<file path="config.mk">
export PLATFORM = ihp-sg13g2
export DESIGN_NAME = mul_div_unit
export DESIGN_NICKNAME = d
export VERILOG_FILES = /design/src/rtl/mul_div_unit.sv
export SDC_FILE = /design/constraint.sdc
export NUM_CORES = 1
export LEC_CHECK = 0
export BUFFER_PORTS_ARGS = -buffer_cell sg13g2_buf_4
export CAP_MARGIN = 20
export CORE_AREA = 20 20 199 202
export CTS_BUF_LIST = sg13g2_buf_8
export CTS_CLUSTER_SIZE = 8
export DETAILED_ROUTE_END_ITERATION = 10
export DIE_AREA = 0 0 219 222
export PLACE_DENSITY = 0.56
export SLEW_MARGIN = 25
export SYNTH_ARGS = -nofsm -noshare
export SYNTH_HDL_FRONTEND = slang
export SYNTH_SLANG_ARGS = --single-unit
</file>
<file path="constraint.sdc">
create_clock -name clk -period 4.1 [get_ports clk]
set_input_delay 0.615 -clock clk [delete_from_list [all_inputs] [get_ports clk]]
set_output_delay 0.615 -clock clk [all_outputs]
set_load 0.02 [all_outputs]
</file>
<file path="src/rtl/mul_div_unit.sv">
// mul_div_unit: multicycle unsigned shift-add multiplier and restoring divider, one bit per cycle.
// Define MUL_DIV_DIVIDE_EN to compile in the divider datapath and DIV state.
module mul_div_unit #(
    parameter int WORD_SIZE = 16
) (
    input  logic                 clk,
    input  logic                 reset,
    input  logic                 start,
    input  logic                 op,
    input  logic [WORD_SIZE-1:0] in_a,
    input  logic [WORD_SIZE-1:0] in_b,
    input  logic [1:0]           rd_in,
    output logic                 busy,
    output logic                 done,
    output logic [WORD_SIZE-1:0] result_lo,
    output logic [WORD_SIZE-1:0] result_hi,
    output logic [1:0]           rd_out,
    output logic                 div_by_zero
);
    localparam int W = WORD_SIZE;
    localparam int CW = $clog2(W) + 1;
    typedef enum logic [1:0] {IDLE, MUL, DIV, DONE} state_t;
    state_t state, state_nxt;
    logic [W-1:0] a_reg;
    logic [2*W-1:0] prod, prod_nxt;
    logic [CW-1:0] cnt;
    logic [1:0] rd_reg;
    logic [W:0] mul_sum;
    logic last;
`ifdef MUL_DIV_DIVIDE_EN
    logic [W-1:0] b_reg;
    logic [W:0] r_sh, diff;
    logic dz;
`endif
    assign last = cnt == CW'(W - 1);
    always_comb begin
        state_nxt = state;
        case (state)
`ifdef MUL_DIV_DIVIDE_EN
            IDLE: if (start) state_nxt = op ? DIV : MUL;
            DIV: if (dz || last) state_nxt = DONE;
`else
            IDLE: if (start) state_nxt = op ? DONE : MUL;
`endif
            MUL: if (last) state_nxt = DONE;
            default: state_nxt = IDLE;
        endcase
    end
    // prod holds {partial product, multiplier} for MUL and {remainder, dividend/quotient} for DIV
    always_comb begin
        mul_sum = {1'b0, prod[2*W-1:W]} + {1'b0, a_reg & {W{prod[0]}}};
`ifdef MUL_DIV_DIVIDE_EN
        dz = b_reg == '0;
        r_sh = {prod[2*W-1:W], prod[W-1]};
        diff = r_sh - {1'b0, b_reg};
        prod_nxt = state == DIV ? (diff[W] ? {r_sh[W-1:0], prod[W-2:0], 1'b0} : {diff[W-1:0], prod[W-2:0], 1'b1})
                                : {mul_sum, prod[W-1:1]};
`else
        prod_nxt = {mul_sum, prod[W-1:1]};
`endif
    end
    always_comb begin
        busy = state != IDLE;
        done = state == DONE;
    end
    always_ff @(posedge clk or posedge reset) begin
        if (reset) begin
            state <= IDLE;
            a_reg <= '0;
`ifdef MUL_DIV_DIVIDE_EN
            b_reg <= '0;
`endif
            prod <= '0;
            cnt <= '0;
            rd_reg <= '0;
            result_lo <= '0;
            result_hi <= '0;
            rd_out <= '0;
            div_by_zero <= 1'b0;
        end else begin
            state <= state_nxt;
            if (state == IDLE && start) begin
                a_reg <= in_a;
`ifdef MUL_DIV_DIVIDE_EN
                b_reg <= in_b;
`endif
                rd_reg <= rd_in;
                cnt <= '0;
                prod <= {{W{1'b0}}, op ? in_a : in_b};
            end else if (state == MUL || state == DIV) begin
                cnt <= cnt + CW'(1);
                prod <= prod_nxt;
            end
            // results are loaded on the edge entering DONE so they are valid alongside done
            if (state_nxt == DONE) begin
                rd_out <= state == IDLE ? rd_in : rd_reg;
`ifdef MUL_DIV_DIVIDE_EN
                {result_hi, result_lo} <= (state == DIV && dz) ? {a_reg, {W{1'b1}}} : prod_nxt;
                div_by_zero <= state == DIV && dz;
`else
                {result_hi, result_lo} <= state == MUL ? prod_nxt : '0;
                div_by_zero <= 1'b0;
`endif
            end
        end
    end
endmodule

</file>
==> qor.log, run 1 <==
[sta] minimum clock period 2.191 ns
[final_layout] number of diodes added for antenna fixing 0
[global_routing] largest net degree at the start of global routing 17
[final_layout] fraction of layout cells with a size suffix above 1 12.96%
[worst_setup_path] data required time of the worst path 4.19 ns
[worst_setup_path] kind of launch point of the worst setup path flip-flop
[route] routed vias/inst 6.399
[route] routed wire length per instance 28.32 um
[sta] accumulated negative setup slack 0 ns
[job] maximum capacitance violations 0
[cts] Clk Tree Root Cell buf_8
[cts] number of clock buffers inserted by TritonCTS 17
[place] routability cong. 0.5147
[min_path] count of cells along the worst hold path 2
[sta] crit share post-route 53.44%
[route] First-pass DRT Iterations 6
[sta] slew at the pin closest to its max-slew limit 0.6560 ns
[route] total routed wire length on the Metal2 layer 10150 um
[die] initial core utilization 29.76%
[place] number of input and output port buffers inserted 73
[worst_setup_path] type of the setup path with the least slack flip-flop to flip-flop
[min_path] hold worst-path end prod[22]$_DFFE_PP0P_
[die] Placeable Area 31720 um^2
[synth] fraction of synthesized cell area taken by the top area cell type 47.22%
[synth] largest family of logic cells by synthesized area simple AND/OR/NAND/NOR gates
[sta] number of failing hold endpoints at the final stage 0
[power] clock network fraction of design power 13.0%
[synth] dominant cells by area after synthesis dfrbpq_1 (47%), nand2_1 (8.1%), o21ai_1 (6.0%), mux2_1 (5.6%), a22oi_1 (4.6%)
[cts] clk buf depth 2
[power] maximum ir drop on the vdd rail 3.042 mV
[worst_setup_path] Critical Path AT 2.28 ns
[synth] area share of xor/xnor cells in the synthesized design 4.305%
[cts] clock tree from TritonCTS done
[final_layout] Post-layout nets 737
[synth] Main synth FF type dfrbpq_1
[route] DRC violations left 0
[die] number of top-level pins 75
[cts] Clock Pin Slew Worst Setup and Hold Paths 0.03 ns
[synth] post-synthesis register bit count 91
[cts] Skew-Pair Late Insertion Delay 0.24 ns
[global_routing] Global Route Usage Sum 5.686%
[synth] sequential-to-total area share from yosys stat 47.22%
[global_routing] Remaining Overflow, GRT 0
[synth] most used standard cell by instance count after synthesis nand2_1
[power] Internal Power 2.736 mW
[route] number of nets with antenna violations after routing 0
[power] post-layout power 4.087 mW
[final_layout] area delta synth->final 14.59%
[die] Taps Inserted 0
[sta] max-fanout violation count 1
[cts] # hold bufs at CTS 0
[synth] cell types with the highest counts after synthesis nand2_1 (106), dfrbpq_1 (91), o21ai_1 (62)
[min_path] type of the tightest min-delay check flip-flop to flip-flop
[global_routing] initial antenna violation count 0
[die] die boundary height 222 um
[sta] RSZ-0062 raised after global routing false
[worst_setup_path] R2R Setup Slk 1.91 ns
[synth] average instance area after synthesis 15.63 um^2
[min_path] Worst Hold Launch prod[22]$_DFFE_PP0P_
[power] combinational share of power 37.4%
[synth] simple-gate portion of the synthesized area 20.39%
[synth] multiplexer share of the synthesized area 5.574%
[synth] post-synthesis cell type count 30
[die] Core Rows 47
[synth] synthesized cell area 9442 um^2
[synth] post-synth top area cell dfrbpq_1
[sta] Slew Viols, Final 0
[global_routing] first-pass GRT wire length 31850 um
[worst_setup_path] launching point of the worst reg2reg path prod[0]$_DFFE_PP0P_
[route] first-iteration detailed-routing DRC count 202
[route] vias 4492
[final_layout] most flop-heavy register prod
[sta] final setup fails 0
[outcome] result of the run finished with violations
[route] Detail Route Metal4 WL 246 um
[power] share of total power consumed by net switching 33.01%
[cts] htree depth 4
[place] worst slack at placement 1.948 ns
[route] DR WL Metal3 9489 um
[die] horizontal extent of the die 219 um
[power] net switching power figure 1.349 mW
[outcome] violated checks fanout limit
[synth] synthesis warning total 1
[route] total detailed-routing wirelength 19880 um
[worst_setup_path] Register-to-Register Path Depth 11
[cts] number of setup buffers added after CTS 0
[synth] area fraction in compound gates after synthesis 15.34%
[sta] setup skew after layout 0.01119 ns
[sta] Slew headroom 73.84%
[power] power density over the cells 377.7 nW/um^2
[synth] post-synthesis cell count 604
[synth] Syn Nets 642
[final_layout] flip-flop count of the largest register after layout 32
[die] full die area 48620 um^2
[global_routing] vias in the first global route 4712
[worst_setup_path] worst r2r dst prod[30]$_DFFE_PP0P_
[power] LEAKAGE 1361 nW
[place] post-DP HPWL 16070 um
[worst_setup_path] kind of end point of the critical path flip-flop
[sta] highest attainable clock frequency 456.4 MHz
[cts] clock net sink count 91
[cts] number of gates given a new drive strength after cts 0
[sta] Final Worst Setup Slack 1.909 ns
[worst_setup_path] Critical Path Fanout Max 8
[power] share of power burned in registers 49.5%
-- layer usage --
layer   vias to the layer above  part of all wire [%]  global-route usage (%)
Metal3                       57                    48                   9.377
Metal2                     2102                    51                   13.88
Metal5                        -                     0                       0
Metal4                        0                   1.2                0.009207
Metal1                     2333                     -                       -
-- layout by cell type, fill, tap and decap left out, types with 10 or more instances in the layout --
| cell type | count |
|---|---|
| inv_1 | 37 |
| buf_8 | 17 |
| xnor2_1 | 19 |
| a21oi_1 | 20 |
| nand3_1 | 10 |
| a22oi_1 | 40 |
| buf_1 | 53 |
| mux2_1 | 29 |
| nor2_1 | 44 |
| buf_4 | 73 |
| dfrbpq_1 | 91 |
| nor4_1 | 10 |
| o21ai_1 | 62 |
| nand2_1 | 106 |
| nor3_1 | 16 |
| a21o_1 | 11 |
| and2_1 | 12 |
-- final cells by class --
cell class	instances	area, um^2
inverters	32	174.2
multi-input cells	430	4307
clock buffers	17	401.0
flip-flops and latches	91	4458
repair buffers	126	1444
fillers	2080	20900
tie cells	1	7.258
clock inverters	5	27.22
-- per-stage QoR --
stage / hold slack (ns) / area, um^2 / instances / util, %
6_report: 0.2806 / 10820 / 702 / 34.11
5_1_grt: 0.2980 / 10820 / 702 / 34.11
4_1_cts: 0.2842 / 10820 / 702 / 34.11
3_5_place_dp: 0.2792 / 10390 / 680 / 32.76
3_3_place_gp: 0.2728 / 10390 / 680 / 32.76
2_1_floorplan: 0.2780 / 9442 / 604 / -
-- critical path: stages (launching register included) --
cell      delay, ns
dfrbpq_1       0.21
buf_1          0.16
inv_1          0.13
buf_1          0.19
nor4_1         0.09
nor3_1         0.23
or4_1          0.19
a21oi_1        0.12
a21o_1         0.14
a221oi_1       0.33
a21o_1         0.15
nand4_1        0.11
-- how the worst max path moves through the flow --
stage | from | to | slack, ns | cells past startpoint
floorplan | reset | a_reg[0]$_DFFE_PP0P_ | 1.71 | 1
global placement | prod[0]$_DFFE_PP0P_ | result_hi[15]$_DFFE_PP0P_ | 2.02 | 11
detailed placement | prod[0]$_DFFE_PP0P_ | result_hi[15]$_DFFE_PP0P_ | 1.95 | 11
CTS | prod[0]$_DFFE_PP0P_ | result_hi[15]$_DFFE_PP0P_ | 1.94 | 11
global route | prod[0]$_DFFE_PP0P_ | prod[31]$_DFFE_PP0P_ | 1.70 | 11
finish | prod[0]$_DFFE_PP0P_ | prod[30]$_DFFE_PP0P_ | 1.91 | 11
-- power by group through the flow --
stage,combinational [mW],clock [mW],sequential (mW)
2_1_floorplan,1.15,0,1.98
3_3_place_gp,1.51,0,2.03
3_5_place_dp,1.54,0,2.04
4_1_cts,1.54,0.543,2.03
5_1_grt,1.72,0.580,2.07
6_report,1.53,0.533,2.02
-- cells by family after synthesis --
group / count (synthesis)
AOI/OAI and AO/OA: 142
xor gates and xnor gates: 28
buffers and inverters: 82
DFF: 91
muxes: 29
other: 1
and+or+nand+nor: 231
No activity file was read; power rests on OpenSTA's default activity.
==> run 2: changes to the inputs <==
Settings changed: PLACE_DENSITY 0.56 to 0.57.
Clock period 4.1 ns to 1.85 ns, I/O delays scaled along.
==> run 2 against run 1 <==
Against the previous run:
- the flow still finishes with violations (fanout limit)
- non-clock buffer count up 40
- sequential power up 120%
- combinational power up 140%
- clock power up 120%
- critical path type unchanged
==> qor.log, run 2 (synthesis gave the netlist of run 1 again) <==
[route] DRC violations left 0 [unchanged]
[power] post-layout power 9.255 mW [+130%]
[sta] slew at the pin closest to its max-slew limit 0.3878 ns [-0.2682 ns]
[global_routing] vias in the first global route 4756 [+0.93%]
[place] worst slack at placement 0.02299 ns [-1.925 ns]
[sta] final setup fails 0 [unchanged]
[worst_setup_path] cell repeated most along the worst path or4_1
[worst_setup_path] R2R Setup Slk 0.09 ns [-1.82 ns]
[worst_setup_path] kind of end point of the critical path flip-flop
[sta] setup skew after layout 0.005307 ns [-0.005884 ns]
[route] number of nets with antenna violations after routing 0 [unchanged]
[final_layout] final core utilization 35.35% [+1.2 points]
[worst_setup_path] kind of launch point of the worst setup path flip-flop
[worst_setup_path] type of the setup path with the least slack flip-flop to flip-flop
[worst_setup_path] Register-to-Register Path Depth 11 [unchanged]
[power] maximum ir drop on the vdd rail 12.85 mV [+320%]
[power] combinational share of power 39.0% [+1.6 points]
[sta] Final Worst Setup Slack 0.08957 ns [-1.819 ns]
[route] vias 4470 [-0.49%]
[sta] Slew Viols, Final 0 [unchanged]
[cts] Clock Pin Slew Worst Setup and Hold Paths 0.03 ns [about the same]
[cts] Clk Tree Root Cell buf_8
[final_layout] count of placed standard cells in the final layout, fillers left out 742 [+5.7%]
[cts] clk buf depth 2 [unchanged]
[power] LEAKAGE 1333 nW [-2.0%]
[route] first-iteration detailed-routing DRC count 194 [-4.0%]
[global_routing] Remaining Overflow, GRT 0 [unchanged]
[die] Taps Inserted 0 [unchanged]
[sta] accumulated negative setup slack 0 ns [unchanged]
[route] total routed wire length on the Metal2 layer 9874 um [-2.7%]
[worst_setup_path] ordered list of cells on the worst path buf_4 -> and3_1 -> or4_1 -> or2_1 -> or4_1 -> buf_1 -> a221oi_1 -> nor2b_1 -> a21oi_1 -> a22oi_1 -> or4_1
[die] die boundary height 222 um [unchanged]
[worst_setup_path] data required time of the worst path 1.96 ns [-2.23 ns]
[final_layout] fraction of layout cells with a size suffix above 1 15.90% [+2.9 points]
[min_path] count of cells along the worst hold path 3 [+1]
[power] share of power burned in registers 48.2% [-1.3 points]
[global_routing] largest net degree at the start of global routing 17 [unchanged]
[outcome] violated checks fanout limit
[worst_setup_path] category of cells accounting for the largest share of critical-path delay simple AND/OR/NAND/NOR gates
[route] routed wire length per instance 26.65 um [-5.9%]
[die] horizontal extent of the die 219 um [unchanged]
[power] clock network fraction of design power 12.7% [-0.3 points]
[place] number of cells in the design after placement 711 [+4.6%]
[die] Placeable Area 31720 um^2 [unchanged]
[sta] Slew headroom 84.53% [+11 points]
[min_path] hold worst-path end a_reg[5]$_DFFE_PP0P_
[worst_setup_path] source of the critical timing path prod[0]$_DFFE_PP0P_
[power] net switching power figure 3.019 mW [+120%]
[job] maximum capacitance violations 0 [unchanged]
[route] DR WL Metal3 9690 um [+2.1%]
[min_path] type of the tightest min-delay check input port to flip-flop
[worst_setup_path] worst r2r dst prod[29]$_DFFE_PP0P_
[die] full die area 48620 um^2 [unchanged]
[cts] clock net sink count 91 [unchanged]
[worst_setup_path] highest-delay cell along the critical path or4_1
[die] number of top-level pins 75 [unchanged]
[die] initial core utilization 29.76% [unchanged]
[final_layout] flip-flop count of the largest register after layout 32 [unchanged]
[global_routing] first-pass GRT wire length 30770 um [-3.4%]
[final_layout] Post-layout nets 777 [+5.4%]
[sta] minimum clock period 1.760 ns [-0.4305 ns]
[place] routability cong. 0.5177 [+0.58%]
[cts] # hold bufs at CTS 0 [unchanged]
[sta] max-fanout violation count 1 [unchanged]
[sta] number of failing hold endpoints at the final stage 0 [unchanged]
[worst_setup_path] delay of the slowest cell on the worst path 0.22 ns [-0.11 ns]
[cts] htree depth 4 [unchanged]
[final_layout] area delta synth->final 18.77%
[route] total detailed-routing wirelength 19770 um [-0.56%]
[min_path] Worst Hold Launch in_a[5]
[outcome] result of the run finished with violations
[route] Detail Route Metal4 WL 207 um [-16%]
[sta] crit share post-route 95.16% [+42 points]
[cts] clock tree from TritonCTS done
[route] routed vias/inst 6.024 [-5.9%]
[die] Core Rows 47 [unchanged]
[final_layout] commonest cells after routing, fill and taps aside nand2_1 (106), dfrbpq_1 (82), buf_1 (82)
[sta] highest attainable clock frequency 568.0 MHz [+24%]
[final_layout] number of diodes added for antenna fixing 0 [unchanged]
[route] First-pass DRT Iterations 4 [-2]
[place] post-DP HPWL 15790 um [-1.7%]
[worst_setup_path] Bufs and invs on worst path 2 [-1]
[global_routing] Global Route Usage Sum 5.564% [-0.12 points]
[sta] RSZ-0062 raised after global routing true
[global_routing] initial antenna violation count 0 [unchanged]
[place] number of input and output port buffers inserted 73 [unchanged]
[worst_setup_path] Critical Path Fanout Max 7 [-1]
[power] Internal Power 6.235 mW [+130%]
[cts] Skew-Pair Late Insertion Delay 0.23 ns [about the same]
[cts] number of clock buffers inserted by TritonCTS 17 [unchanged]
[worst_setup_path] Critical Path AT 1.87 ns [-0.41 ns]
[final_layout] most flop-heavy register prod
[power] power density over the cells 825.3 nW/um^2 [+120%]
[worst_setup_path] launching point of the worst reg2reg path prod[0]$_DFFE_PP0P_
[final_layout] most common library cell in the layout ignoring fill and taps nand2_1
[power] share of total power consumed by net switching 32.62% [-0.39 points]
==> run 2: changes by cell type in the layout (fill, tap and decap cells not counted), sizes merged <==
| cell | change |
|---|---|
| buf | +40 |
==> run 2: repair_timing <==
action | 4_1_cts | 5_1_grt
gates resized for setup | 0 | 20
pin swaps | 0 | 17
setup buffers | 1 | 8
setup endpoints to repair | 2 | 16
==> run 2: worst register-to-register path: stages (launching register included) <==
cell and delay [ns]:
dfrbpq_2 0.19, buf_4 0.09, and3_1 0.07, or4_1 0.20, or2_1 0.11, or4_1 0.22, buf_1 0.08, a221oi_1 0.14
nor2b_1 0.07, a21oi_1 0.15, a22oi_1 0.11, or4_1 0.20
==> run 2: worst max path at each step <==
stage                           endpoint  slack [ns]  depth (start not counted)
4_1_cts             prod[31]$_DFFE_PP0P_        0.04                         10
3_5_place_dp        prod[31]$_DFFE_PP0P_        0.02                          9
6_report            prod[29]$_DFFE_PP0P_        0.09                         11
3_3_place_gp   result_hi[15]$_DFFE_PP0P_        0.06                          9
5_1_grt             prod[29]$_DFFE_PP0P_       -0.05                         10
2_1_floorplan       prod[31]$_DFFE_PP0P_        0.16                         11
==> run 2: per-layer routing <==
layer | GRT usage, % | share of wire (%) | vias to the layer above
Metal1 | - | - | 2411
Metal2 | 12.57 | 50 | 2003
Metal4 | 0 | 1.0 | 0
Metal5 | 0 | 0 | -
Metal3 | 9.954 | 49 | 56
==> run 2: cell type report <==
cell class / instances / area [um^2]
Multi-Input combinational cell: 430 / 4353
Timing Repair Buffer: 166 / 1776
Inverter: 32 / 176.0
Clock buffer: 17 / 401.0
Tie cell: 1 / 7.258
Sequential cell: 91 / 4474
Fill cell: 2097 / 20510
Clock inverter: 5 / 27.22
==> run 2: stage by stage <==
step / hold slack, ns / area, um^2
2_1_floorplan: 0.2780 / 9444
3_3_place_gp: 0.2757 / 10640
3_5_place_dp: 0.2798 / 10640
4_1_cts: 0.1965 / 11080
5_1_grt: 0.1905 / 11210
6_report: 0.2131 / 11210
==> run 2: power by group through the flow <==
stage | logic, mW | clock network, mW | registers [mW]
global placement | 3.54 | 0 | 4.47
floorplan | 2.54 | 0 | 4.39
CTS | 3.57 | 1.21 | 4.46
detailed placement | 3.55 | 0 | 4.48
finish | 3.61 | 1.18 | 4.47
global route | 4.07 | 1.28 | 4.58
==> run 3: changes to the inputs <==
Settings changed: GPL_ROUTABILITY_DRIVEN set to 0, PLACE_DENSITY 0.57 to 0.56, RECOVER_POWER set to 100.
Clock period 1.85 ns to 2 ns, I/O delays scaled along.
==> run 3 against run 2 <==
Against the previous run:
- cell area is 4.3% lower
- sequential share of layout area is 1.8 points higher
- utilization shrank 1.5 points
- critical endpoint is now result_hi[15]$_DFFE_PP0P_
- critical path type unchanged
- routed wire length up 1.5%
- clock power down 8%
- register-to-register slack is essentially flat
- first-iteration DRC count increased by 40%
- die area did not move
- maximum frequency decreased by 7.6%
- flip-flop and latch count did not move
- the flow still finishes with violations (fanout limit)
- worst hold slack improved by 0.022 ns
- final cell count is 2.8% lower
==> qor.log, run 3 (synthesis gave the netlist of run 1 again) <==
[outcome] result of the run finished with violations
[outcome] violated checks fanout limit
[sta] crit share post-route 95.24% [about the same]
[cts] Skew-Pair Late Insertion Delay 0.24 ns [about the same]
[final_layout] fraction of layout cells with a size suffix above 1 9.154% [-6.7 points]
[worst_setup_path] Register-to-Register Path Depth 10 [-1]
[route] vias 4656 [+4.2%]
[route] DRC violations left 0 [unchanged]
[worst_setup_path] kind of end point of the critical path flip-flop
[sta] final setup fails 0 [unchanged]
[sta] max-fanout violation count 1 [unchanged]
[die] horizontal extent of the die 219 um [unchanged]
[power] LEAKAGE 1359 nW [+1.9%]
[job] maximum capacitance violations 0 [unchanged]
[worst_setup_path] delay of the slowest cell on the worst path 0.26 ns [+0.04 ns]
[min_path] hold worst-path end a_reg[12]$_DFFE_PP0P_
[place] post-detailed-placement cell area 10510 um^2 [-1.2%]
[die] full die area 48620 um^2 [unchanged]
[min_path] count of cells along the worst hold path 3 [unchanged]
[worst_setup_path] worst r2r dst result_hi[15]$_DFFE_PP0P_
[die] die boundary height 222 um [unchanged]
[global_routing] vias in the first global route 4697 [-1.2%]
[worst_setup_path] data required time of the worst path 2.11 ns [+0.15 ns]
[die] Taps Inserted 0 [unchanged]
[route] first-iteration detailed-routing DRC count 272 [+40%]
[cts] clock net sink count 91 [unchanged]
[final_layout] area taken by multi-input logic gates 4320 um^2 [-0.75%]
[cts] number of clock buffers inserted by TritonCTS 17 [unchanged]
[final_layout] final non-filler cell area 10730 um^2 [-4.3%]
[global_routing] initial antenna violation count 0 [unchanged]
[cts] Clock Pin Slew Worst Setup and Hold Paths 0.03 ns [about the same]
[power] power density over the cells 771.4 nW/um^2 [-6.5%]
[final_layout] number of inserted filler cells in the final layout 2102 [+0.24%]
[final_layout] most common library cell in the layout ignoring fill and taps nand2_1
[sta] setup skew after layout 0.009294 ns [+0.003987 ns]
[sta] Slew headroom 87.81% [+3.3 points]
[die] number of top-level pins 75 [unchanged]
[worst_setup_path] Critical Path Fanout Max 7 [unchanged]
[global_routing] Global Route Usage Sum 5.554% [-0.010 points]
[cts] clk buf depth 2 [unchanged]
[cts] htree depth 4 [unchanged]
[min_path] Worst Hold Launch in_a[12]
[final_layout] most flop-heavy register prod
[worst_setup_path] Critical Path AT 2.02 ns [+0.15 ns]
[cts] clock tree from TritonCTS done
[worst_setup_path] ordered list of cells on the worst path a21oi_2 -> or4_1 -> nand3b_1 -> buf_4 -> or4_1 -> a221oi_1 -> or2_1 -> a221oi_1 -> o21ai_1 -> a21o_1
[sta] number of failing hold endpoints at the final stage 0 [unchanged]
[global_routing] largest net degree at the start of global routing 17 [unchanged]
[place] number of input and output port buffers inserted 73 [unchanged]
[route] number of nets with antenna violations after routing 0 [unchanged]
[worst_setup_path] highest-delay cell along the critical path or4_1
[final_layout] flip-flop count of the largest register after layout 32 [unchanged]
[worst_setup_path] type of the setup path with the least slack flip-flop to flip-flop
[sta] accumulated negative setup slack 0 ns [unchanged]
[route] total detailed-routing wirelength 20070 um [+1.5%]
[final_layout] Post-layout nets 756 [-2.7%]
[sta] Slew Viols, Final 0 [unchanged]
[cts] Clk Tree Root Cell buf_8
[final_layout] commonest cells after routing, fill and taps aside nand2_1 (106), buf_1 (105), dfrbpq_1 (84)
[worst_setup_path] launching point of the worst reg2reg path prod[0]$_DFFE_PP0P_
[final_layout] combined flip-flop and latch cell area 4471 um^2 [about the same]
[worst_setup_path] R2R Setup Slk 0.1 ns [about the same]
[worst_setup_path] source of the critical timing path prod[0]$_DFFE_PP0P_
[sta] minimum clock period 1.905 ns [+0.1444 ns]
[final_layout] number of diodes added for antenna fixing 0 [unchanged]
[die] Placeable Area 31720 um^2 [unchanged]
[global_routing] first-pass GRT wire length 30940 um [+0.56%]
[min_path] type of the tightest min-delay check input port to flip-flop
[route] First-pass DRT Iterations 4 [unchanged]
[die] Core Rows 47 [unchanged]
[sta] highest attainable clock frequency 525.0 MHz [-7.6%]
[sta] slew at the pin closest to its max-slew limit 0.3056 ns [-0.08216 ns]
[power] maximum ir drop on the vdd rail 8.722 mV [-32%]
[die] initial core utilization 29.76% [unchanged]
[worst_setup_path] kind of launch point of the worst setup path flip-flop
[route] routed wire length per instance 27.84 um [+4.5%]
[power] post-layout power 8.279 mW [-11%]
[global_routing] Remaining Overflow, GRT 0 [unchanged]
[route] routed vias/inst 6.458 [+7.2%]
[place] post-DP HPWL 16100 um [+1.9%]
[final_layout] area delta synth->final 13.66%
run 3: timing repair:
item	CTS	global route
endpoints found under the setup margin	0	12
setup buffers	0	4
resized for setup	0	9
hold endpoints to repair	0	0
hold buffers	0	0
run 3: power breakdown:
group	internal [mW]	switching, mW	total (mW)
registers	3.67	0.500	4.17
clock network	0.626	0.456	1.08
logic	1.21	1.82	3.03
total	5.51	2.77	8.28
run 3: metrics by stage:
| stage | instances | hold WS, ns | worst slack [ns] | util [%] |
|---|---|---|---|---|
| final | 721 | 0.2351 | 0.09518 | 33.83 |
| after global routing | 721 | 0.2132 | -0.03090 | 33.83 |
| after floorplan | 604 | 0.2780 | 0.3062 | - |
| after detailed placement | 695 | 0.2783 | 0.06849 | 33.12 |
| after CTS | 717 | 0.2196 | 0.04317 | 34.47 |
| after global placement | 695 | 0.2761 | 0.1258 | 33.12 |
run 3: final cells by class:
type                            count  share of cell area (%)
Sequential cell                    91                   41.66
Clock inverter                      5                  0.2536
Timing Repair Buffer              145                   12.41
Inverter                           32                   1.623
Clock buffer                       17                   3.736
Tie cell                            1                 0.06762
Multi-Input combinational cell    430                   40.25
run 3: worst max-delay path by stage:
stage	to	slack, ns	cells past startpoint
after floorplan	prod[31]$_DFFE_PP0P_	0.31	11
after global placement	result_hi[15]$_DFFE_PP0P_	0.13	9
after detailed placement	prod[29]$_DFFE_PP0P_	0.07	9
after CTS	result_hi[15]$_DFFE_PP0P_	0.04	9
after global routing	prod[29]$_DFFE_PP0P_	-0.03	11
final	result_hi[15]$_DFFE_PP0P_	0.1	10
run 3: critical path, delay by kind of cell (launching register included):
family | cells | cell delay, ns
flops | 1 | 0.23
buf+inv | 1 | 0.10
compound gates | 5 | 0.67
simple gates | 4 | 0.77
run 3: layer usage:
metal   wire length, um  vias to the layer above  track usage (%)
Metal3             9524                      111            9.363
Metal5               14                        -                0
Metal1                -                     2367                -
Metal2            10050                     2176            13.30
Metal4              479                        2                0
